`src/rtl/decode_issue_pkg.sv`:
```
// Shared decode definitions: opcodes, instruction IDs, field positions
// and the issued-bundle layout. Used by decode_issue and alu_top.
package decode_issue_pkg;

  localparam int XLEN = 32;

  localparam int OP_HI  = 31;
  localparam int OP_LO  = 26;
  localparam int RS_HI  = 25;
  localparam int RS_LO  = 21;
  localparam int RT_HI  = 20;
  localparam int RT_LO  = 16;
  localparam int RD_HI  = 15;
  localparam int RD_LO  = 11;
  localparam int IMM_HI = 15;
  localparam int IMM_LO = 0;
  localparam int JT_HI  = 25;

  typedef enum logic [5:0] {
    OP_ADD  = 6'b000000,
    OP_SUBI = 6'b000001,
    OP_AND  = 6'b000011,
    OP_ORI  = 6'b000110,
    OP_LW   = 6'b001000,
    OP_SW   = 6'b001001,
    OP_J    = 6'b010000,
    OP_SLT  = 6'b010011
  } opcode_e;

  localparam logic [XLEN-1:0] ID_ILL  = 32'd0;
  localparam logic [XLEN-1:0] ID_ADD  = 32'd1;
  localparam logic [XLEN-1:0] ID_SUBI = 32'd2;
  localparam logic [XLEN-1:0] ID_AND  = 32'd7;
  localparam logic [XLEN-1:0] ID_ORI  = 32'd10;
  localparam logic [XLEN-1:0] ID_LW   = 32'd13;
  localparam logic [XLEN-1:0] ID_SW   = 32'd14;
  localparam logic [XLEN-1:0] ID_J    = 32'd21;
  localparam logic [XLEN-1:0] ID_SLT  = 32'd24;

  typedef struct packed {
    logic [XLEN-1:0] ir;
    logic [XLEN-1:0] id;
    logic [XLEN-1:0] rs;
    logic [XLEN-1:0] rt;
    logic [XLEN-1:0] sd;
    logic [4:0]      dest;
    logic            wr_en;
    logic            illegal;
  } issue_t;

endpackage

```
`src/rtl/decode_issue_reg_file.sv`:
```
// 32x32 register file, two read ports, one write port, write bypass.
// Ports: clk, reset, ra1/rd1, ra2/rd2 reads; we/wa/wd write. x0 reads 0.
module reg_file
  import decode_issue_pkg::*;
(
  input  logic            clk,
  input  logic            reset,
  input  logic [4:0]      ra1,
  output logic [XLEN-1:0] rd1,
  input  logic [4:0]      ra2,
  output logic [XLEN-1:0] rd2,
  input  logic            we,
  input  logic [4:0]      wa,
  input  logic [XLEN-1:0] wd
);

  logic [XLEN-1:0] mem_q [32];
  logic [XLEN-1:0] mem_d [32];

  always_comb begin
    mem_d = mem_q;
    if (we && wa != 5'd0) mem_d[wa] = wd;
  end

  always_ff @(posedge clk) begin
    if (reset) begin
      for (int i = 0; i < 32; i++) mem_q[i] <= '0;
    end else begin
      mem_q <= mem_d;
    end
  end

  // Bypass lets decode see a writeback landing this cycle.
  always_comb begin
    rd1 = mem_q[ra1];
    rd2 = mem_q[ra2];
    if (we && wa == ra1) rd1 = wd;
    if (we && wa == ra2) rd2 = wd;
    if (ra1 == 5'd0) rd1 = '0;
    if (ra2 == 5'd0) rd2 = '0;
  end

endmodule

```
`src/rtl/decode_issue.sv`:
```
// Decode/issue stage: decodes in_ir, reads operands, tracks pending writes
// and issues a registered bundle over a valid/ready handshake.
module decode_issue
  import decode_issue_pkg::*;
(
  input  logic        clk,
  input  logic        reset,
  input  logic        in_valid,
  output logic        in_ready,
  input  logic [31:0] in_ir,
  input  logic        wb_en,
  input  logic [4:0]  wb_addr,
  input  logic [31:0] wb_data,
  output logic        out_valid,
  input  logic        out_ready,
  output logic [31:0] ir,
  output logic [31:0] ID,
  output logic [31:0] rs,
  output logic [31:0] rt,
  output logic [31:0] sd,
  output logic [4:0]  dest,
  output logic        wr_en,
  output logic        illegal
);

  logic [4:0]  rs_f, rt_f, rd_f;
  logic [15:0] imm;
  logic [31:0] sext, zext;
  logic [31:0] rf_rd1, rf_rd2;
  logic        rs_use, rt_use;
  issue_t      dec;

  logic [31:0] pending_q, pending_d;
  logic [31:0] clr_v, live;
  logic        hazard, accept;
  logic        out_valid_q, out_valid_d;
  issue_t      out_q, out_d;

  assign rs_f = in_ir[RS_HI:RS_LO];
  assign rt_f = in_ir[RT_HI:RT_LO];
  assign rd_f = in_ir[RD_HI:RD_LO];
  assign imm  = in_ir[IMM_HI:IMM_LO];
  assign sext = {{16{imm[15]}}, imm};
  assign zext = {16'b0, imm};

  reg_file u_rf (
    .clk   (clk),
    .reset (reset),
    .ra1   (rs_f),
    .rd1   (rf_rd1),
    .ra2   (rt_f),
    .rd2   (rf_rd2),
    .we    (wb_en),
    .wa    (wb_addr),
    .wd    (wb_data)
  );

  always_comb begin
    dec    = '0;
    dec.ir = in_ir;
    dec.rs = rf_rd1;
    rs_use = 1'b1;
    rt_use = 1'b0;
    case (opcode_e'(in_ir[OP_HI:OP_LO]))
      OP_ADD, OP_AND, OP_SLT: begin
        dec.id    = (in_ir[OP_HI:OP_LO] == OP_ADD) ? ID_ADD :
                    (in_ir[OP_HI:OP_LO] == OP_AND) ? ID_AND : ID_SLT;
        dec.rt    = rf_rd2;
        dec.dest  = rd_f;
        dec.wr_en = 1'b1;
        rt_use    = 1'b1;
      end
      OP_SUBI, OP_LW: begin
        dec.id    = (in_ir[OP_HI:OP_LO] == OP_SUBI) ? ID_SUBI : ID_LW;
        dec.rt    = sext;
        dec.dest  = rt_f;
        dec.wr_en = 1'b1;
      end
      OP_ORI: begin
        dec.id    = ID_ORI;
        dec.rt    = zext;
        dec.dest  = rt_f;
        dec.wr_en = 1'b1;
      end
      OP_SW: begin
        dec.id = ID_SW;
        dec.rt = sext;
        dec.sd = rf_rd2;
        rt_use = 1'b1;
      end
      OP_J: begin
        dec.id = ID_J;
        dec.rs = '0;
        dec.rt = {6'b0, in_ir[JT_HI:0]};
        rs_use = 1'b0;
      end
      default: begin
        dec.id      = ID_ILL;
        dec.illegal = 1'b1;
      end
    endcase
    if (dec.dest == 5'd0) dec.wr_en = 1'b0;
  end

  // A bit being cleared by this cycle's writeback no longer blocks.
  always_comb begin
    clr_v = wb_en ? (32'd1 << wb_addr) : 32'd0;
    live  = pending_q & ~clr_v;
    hazard = in_valid &&
             ((rs_use && live[rs_f]) ||
              (rt_use && live[rt_f]) ||
              (dec.wr_en && live[dec.dest]));
  end

  assign in_ready = !reset && (!out_valid_q || out_ready) && !hazard;
  assign accept   = in_valid && in_ready;

  always_comb begin
    pending_d   = pending_q & ~clr_v;
    out_valid_d = out_valid_q;
    out_d       = out_q;
    if (accept && dec.wr_en) pending_d[dec.dest] = 1'b1;
    if (accept) begin
      out_valid_d = 1'b1;
      out_d       = dec;
    end else if (out_ready) begin
      out_valid_d = 1'b0;
    end
  end

  always_ff @(posedge clk) begin
    if (reset) begin
      pending_q   <= '0;
      out_valid_q <= 1'b0;
      out_q       <= '0;
    end else begin
      pending_q   <= pending_d;
      out_valid_q <= out_valid_d;
      out_q       <= out_d;
    end
  end

  assign out_valid = out_valid_q;
  assign ir        = out_q.ir;
  assign ID        = out_q.id;
  assign rs        = out_q.rs;
  assign rt        = out_q.rt;
  assign sd        = out_q.sd;
  assign dest      = out_q.dest;
  assign wr_en     = out_q.wr_en;
  assign illegal   = out_q.illegal;

endmodule

```
`config.mk`:
```
export PLATFORM = asap7
export DESIGN_NAME = decode_issue
export DESIGN_NICKNAME = d
export VERILOG_FILES = /design/src/rtl/decode_issue_pkg.sv /design/src/rtl/decode_issue_reg_file.sv /design/src/rtl/decode_issue.sv
export SDC_FILE = /design/constraint.sdc
export NUM_CORES = 2
export LEC_CHECK = 0
export ABC_CLOCK_PERIOD_IN_PS = 1330
export BUFFER_PORTS_ARGS = -buffer_cell BUFx3_ASAP7_75t_R
export CAP_MARGIN = 20
export CORE_ASPECT_RATIO = 1.4
export CORE_MARGIN = 0.5
export CORE_UTILIZATION = 55
export CORNER = TC
export DETAILED_ROUTE_END_ITERATION = 8
export PLACE_DENSITY = 0.74
export SYNTH_ARGS = -nofsm -noshare
export SYNTH_HDL_FRONTEND = slang
export SYNTH_SLANG_ARGS = --single-unit
```
`constraint.sdc`:
```
# times in ps, capacitances in fF
create_clock -name clk -period 1330 [get_ports clk]
set_input_delay 133 -clock clk [delete_from_list [all_inputs] [get_ports clk]]
set_output_delay 133 -clock clk [all_outputs]
set_load 10 [all_outputs]
```
After elaboration in Yosys (flattened, before gate mapping):

Index checks and enable logic that the tools add are counted.

* magnitude comparators: 8
* equal/unequal tests: 9
* shift-type cells: 1
* mux-type cells: 37
* bitwise gates (word level): 6
* reductions and logical operators: 31

Operator list (number)
* $bwmux W1024: 1
* $mux W32: 13
* $bmux W32 S5: 2
* $demux W32 S5: 1
* $pmux W32 S4: 1
* $and A32 B32 Y32: 1
* $not A32 Y32: 1
* $or A32 B32 Y32: 1
* $shl A1 B5 Y32 const A: 1
* $pmux W5 S5: 1
* $ge A6 B6 Y1 const B: 3
* $lt A5 B6 Y1 const B: 3
* $not A5 Y6: 3
* $bmux W1 S5: 3
* $logic_not A5 Y1: 3
* $logic_and A1 B1 Y1: 13
* $eq A6 B4 Y1 const B: 2
* $eq A6 B5 Y1 const B: 2
* $pmux W6 S2: 1
* $eq A5 B5 Y1: 2
* $mux W1: 10
* $mux W5: 2
* $reduce_or A3 Y1: 3
* $reduce_or A8 Y1: 1
* 14 further kinds: 18

* flip-flop bits (word level): 1224
* bits of input ports: 74
* output and inout bits: 169

Longest topological paths before layout:

* depth after elaboration: 15
* mapped depth: 17
* gate-level depth less buffers: 11

Modules after synthesis:

Synthesis repeated with hierarchy kept, for this count alone.

* cell total of the unflattened synthesis: 8414
* area total of the unflattened synthesis: 1029.610 µm²

By module, submodules not included
* reg_file: times used 1, cells each 7155, area an instance 880.515 µm²
* decode_issue: times used 1, cells each 1259, area an instance 149.095 µm²

Least setup slack after synthesis:

No wires, ideal clock.

* path type: input-to-output
* start: in in_ir[28]
* end: out in_ready
* arrival: 503.8 ps
* path slack: 693.2 ps
* stages: 12
* buffers on the path: 2
* cells stage by stage: BUFx3 > OR3x1 > AOI21x1 > AND3x1 > AOI21x1 > BUFx3 > OR4x1 > OA211x2 > AND5x1 > NAND2x1 > AO21x1 > AOI211x1

* cells in the longest elaborated chain, start to end: 10
* elaborated cells between the ends (all ways): 26
* those cells by class: 7 x eq/ne; 6 x mux; 13 x reduce/logical

Ends and longest elaborated chain
* from (decl): RTL line decode_issue.sv:10 `input logic [31:0] in_ir,`
* $eq A6 B2 Y1 (tied with other cells): RTL line decode_issue.sv:64 `case (opcode_e'(in_ir[OP_HI:OP_LO]))`
* $reduce_or A3 Y1
* $pmux W6 S2: RTL line decode_issue.sv:64
* $bmux W1 S5 / $logic_not A5 Y1 (equally long branches): RTL line decode_issue.sv:112, decode_issue.sv:102
* $mux W1 (on tied branches): RTL line decode_issue.sv:112, decode_issue.sv:102
* $logic_and A1 B1 Y1: RTL line decode_issue.sv:112 `(dec.wr_en && live[dec.dest]));`
* $logic_or A1 B1 Y1 (*): RTL line decode_issue.sv:111 `(rt_use && live[rt_f]) ||`
* $logic_and A1 B1 Y1 (*): RTL line decode_issue.sv:109 `hazard = in_valid &&`
* $logic_not A1 Y1 (*): RTL line decode_issue.sv:115 `assign in_ready = !reset && (!out_valid_q || out_ready) && !hazard;`
* $logic_and A1 B1 Y1 (*): RTL line decode_issue.sv:115
* to (decl): RTL line decode_issue.sv:9 `output logic in_ready,`

Every way passes the cells marked *; elsewhere a longest branch is shown, timed or not. The select of a mux whose other input is x is not followed.

Worst setup path after layout:

* start: in in_ir[21]
* end: reg out_q (netlist bit rt[30])

* cells in the longest elaborated chain, start to end: 9

Ends and longest elaborated chain
* $bmux W1 S5: RTL line decode_issue.sv:110 `((rs_use && live[rs_f]) ||`
* $mux W1 (not written as such): RTL line decode_issue.sv:110
* $logic_and A1 B1 Y1: RTL line decode_issue.sv:110
* $logic_or A1 B1 Y1: RTL line decode_issue.sv:110
* $logic_or A1 B1 Y1: RTL line decode_issue.sv:111
* $logic_and A1 B1 Y1: RTL line decode_issue.sv:109
* $logic_not A1 Y1: RTL line decode_issue.sv:115
* $logic_and A1 B1 Y1: RTL line decode_issue.sv:115
* $logic_and A1 B1 Y1: RTL line decode_issue.sv:116 `assign accept = in_valid && in_ready;`
* to (signal assigned): RTL line decode_issue.sv:139 `out_q <= out_d;`
* to (decl): RTL line decode_issue.sv:37 `issue_t out_q, out_d;`

Every way passes these cells. The select of a mux whose other input is x is not followed.
A chain may end at the register's enable or synchronous reset.

==> impl_metrics.ini <==
[outcome]
run_status = finished with violations
failed_checks = slew limit

[placed_design]
number_of_input_and_output_port_buffers_inserted = 215
dpl-instance-area_sq_um = 986
place.gp.congestion = 0.627
post-place-ws_ps = 443
dp.final_hpwl_mm = 18.7

[die]
top_level_ports = 243
die_y_um = 51.7
die_w_um = 37.2
fp.coreArea_sq_um = 1830
initial_core_util_pct = 55.3
std_cell_rows = 187
fp.dieArea_sq_um = 1930

[cts]
cts_htree_levels = 2
post_cts_resized = 0
cts_buffers = 58
tritoncts = built
post_cts.repair.setup_buffers = 0
clkTransAtPathRegs_ps = 19
insertion_delay_ps = 105
cts.sinks = 1165
cts_hold_repair.buffers = 0
clock_tree.buffer_depth = 3
clockRootBuffer = BUFx16f

[critical_path]
timing.critical_path.from = in_ir[21]
cp_data_required_time_ps = 1403
setup.worst_path.end_class = flop
setup.reg_to_reg.worst_slack_ps = 695
worstReg2RegEnd = rt[29]
timing.critical_path.from_type = input port
timing_worst_setup_path_type = in2reg
worst-endpoint-arrival_ps = 1012
count_of_cells_along_the_worst_register_to_register_path = 10
worst_r2r_startpoint = pending_q[11]
path_max_fanout = 92

[worst_hold_path]
terminating_pin_of_the_worst_hold_path = ir[4]
min_delay_path_depth = 2
hold_path.startpoint = in_ir[4]
hp-class = in2reg

[routing]
drcViolationCount = 0
drt_first_iter_violations = 2942
postRouteAntennaNets = 0
drt-wirelength-per-cell_um = 3.80
finalWirelength_mm = 32.1
total_vias_in_the_final_route = 84200
routed_via_density = 9.96
drt_first_pass_iters = 5

[sta]
rsz_0062_raised_after_global_routing = no
whs_ps = 56.5
fmaxAchievable_mhz = 1060
finalCritPeriodShare_pct = 70.6
finClkSkew_ps = 14.7
hold_violations = 0
drv_slew = 133
post-route-worst-setup-slack_ps = 391
setup_tns_final_ps = 0
timing.slew.headroom_pct = -7.00
period_minus_slack_ps = 939
worst_pin_slew_ps = 342
setup_viol = 0

[logic_synthesis]
synthCells = 8477
synth_sequential_area_ratio_pct = 33.6
synth_compound_gate_area_share_pct = 32.9
main_combinational_cell_family_by_area_after_synthesis = compound AO/OA/AOI/OAI gates
ys_types = 46
async_flop_share_pct = 0
yosys-top-cells-count = OA211x2, NAND2x1, DFFHQNx1, BUFx2, INVx1
synth-adder-area-share_pct = 0
synthesis.area_per_instance_sq_um = 0.119
flip_flop_and_latch_count_after_synthesis = 1165
netlist_area_sq_um = 1010
netlist.top_cell.by_area = DFFHQNx1
synth_simple_gate_area_share_pct = 23.0
synth_top_area_share_pct = 33.6
synthMostInstantiatedCell = OA211x2
yosysWarningCount = 1
ys_flop_type = DFFHQNx1
post_synth_xor_area_fraction_pct = 0.0952
synthTopCellsByArea = DFFHQNx1, OA211x2, NAND2x1, BUFx2, AO21x1

[finish]
finalNetCount = 8014
fraction_of_layout_instances_using_a_drive_strength_above_1_pct = 39.8
area_growth_pct = 1.12
fillers = 9261
finish.utilization_pct = 55.9
n_antenna_cell = 0
postLayoutCellArea_sq_um = 1020

[power]
max-vdd-ir-drop_uv = 1740
power.density_cell_area_nw_per_um2 = 2340
p_leak_nw = 1000

[grt]
largest_net_degree_at_the_start_of_global_routing = 205
grt_usage_pct = 19.1
grt_overflow_total = 0
grt_first_pass_wirelength_mm = 44.9
grt_pass1_vias = 69900

[run]
max_cap_violations = 0
==> flip-flops by register name, summed over array words and instances (netlist names) <==
register    flops
ID              5
dest            5
illegal         1
ir             32
out_valid       1
pending_q      32
rs             32
rt             32
sd             32
u_rf.mem_q    992
wr_en           1
==> metrics by stage <==
stage | total power, mW | std cells
after CTS | 2.38 | 8452
after global placement | 1.49 | 8344
after floorplan | 1.43 | 8503
final | 2.39 | 8455
after detailed placement | 1.49 | 8345
after global routing | 2.42 | 8455
==> report_power, final <==
group	leakage, nW	total, mW	switching [mW]	internal [mW]
Combinational	693	0.393	0.238	0.155
Clock	53.3	0.927	0.389	0.538
Sequential	256	1.07	0.0113	1.06
==> cells by family after synthesis <==
group / Yosys count
AOI/OAI and AO/OA: 2969
xor gates and xnor gates: 6
buffers and inverters: 1713
DFF: 1165
other: 1
and+or+nand+nor: 2623
==> final cells by class <==
| type | instances | area [sq um] | area share (%) |
|---|---|---|---|
| flip-flops and latches | 1165 | 340 | 33.2 |
| clock buffers | 85 | 31.4 | 3.08 |
| clock inverters | 22 | 2.71 | 0.265 |
| multi-input cells | 5598 | 565 | 55.3 |
| well taps | 468 | 13.6 | 1.34 |
| inverters | 731 | 32.3 | 3.16 |
| repair buffers | 359 | 35.4 | 3.47 |
| tie cells | 27 | 1.18 | 0.116 |
==> worst max-delay path by stage <==
stage	cells after the start	endpoint
2_1_floorplan	12	in_ready
3_3_place_gp	12	rt[23]
3_5_place_dp	12	rt[29]
4_1_cts	12	rt[30]
5_1_grt	12	rt[30]
6_report	12	rt[30]
==> metal layers <==
layer	vias to the layer above	routed length, um	track usage, %
M7	-	28	0.140
M6	4	64	0.113
M5	34	973	3.52
M4	758	5570	6.55
M3	8731	16100	41.1
M2	45900	9380	41.2
M1	28800	-	-
==> worst max-delay path, stage by stage <==
cell and delay (ps):
BUFx6f 41, INVx4 71, BUFx6f 85, OA211x2 88
OA33x2 41, AND4x1 20, OR3x1 39, NAND3x1 24
AO21x2 105, BUFx6f 74, NOR2x2 81, AOI221x1 27
==> placed cells by master (no fill, tap or decap), types with 5 or more instances in the layout <==
cell type	synthesis	final
OA211x2	2026	2026
NAND2x1	1413	1413
DFFHQNx1	1165	1165
INVx1	729	722
AO21x1	557	556
OR2x2	420	420
BUFx3	16	312
OR3x1	302	302
AND3x1	225	225
OA21x2	159	159
NOR2x1	105	105
OR4x1	76	76
BUFx24	0	65
AO32x1	62	62
AO221x1	44	44
BUFx6f	5	38
AO21x2	36	37
AND2x2	29	29
AND4x1	27	27
AOI21x1	27	27
TIELOx1	1	27
AOI221x1	20	20
AND5x1	14	14
INVx3	0	13
BUFx10	0	13
OA33x2	8	8
AO22x1	6	6
AO31x2	5	5
OR5x1	5	5
AO211x2	5	5
XNOR2x2	5	5
BUFx16f	0	5
INVx5	0	5
BUFx4f	7	5
(Power assumes the default switching activity.)
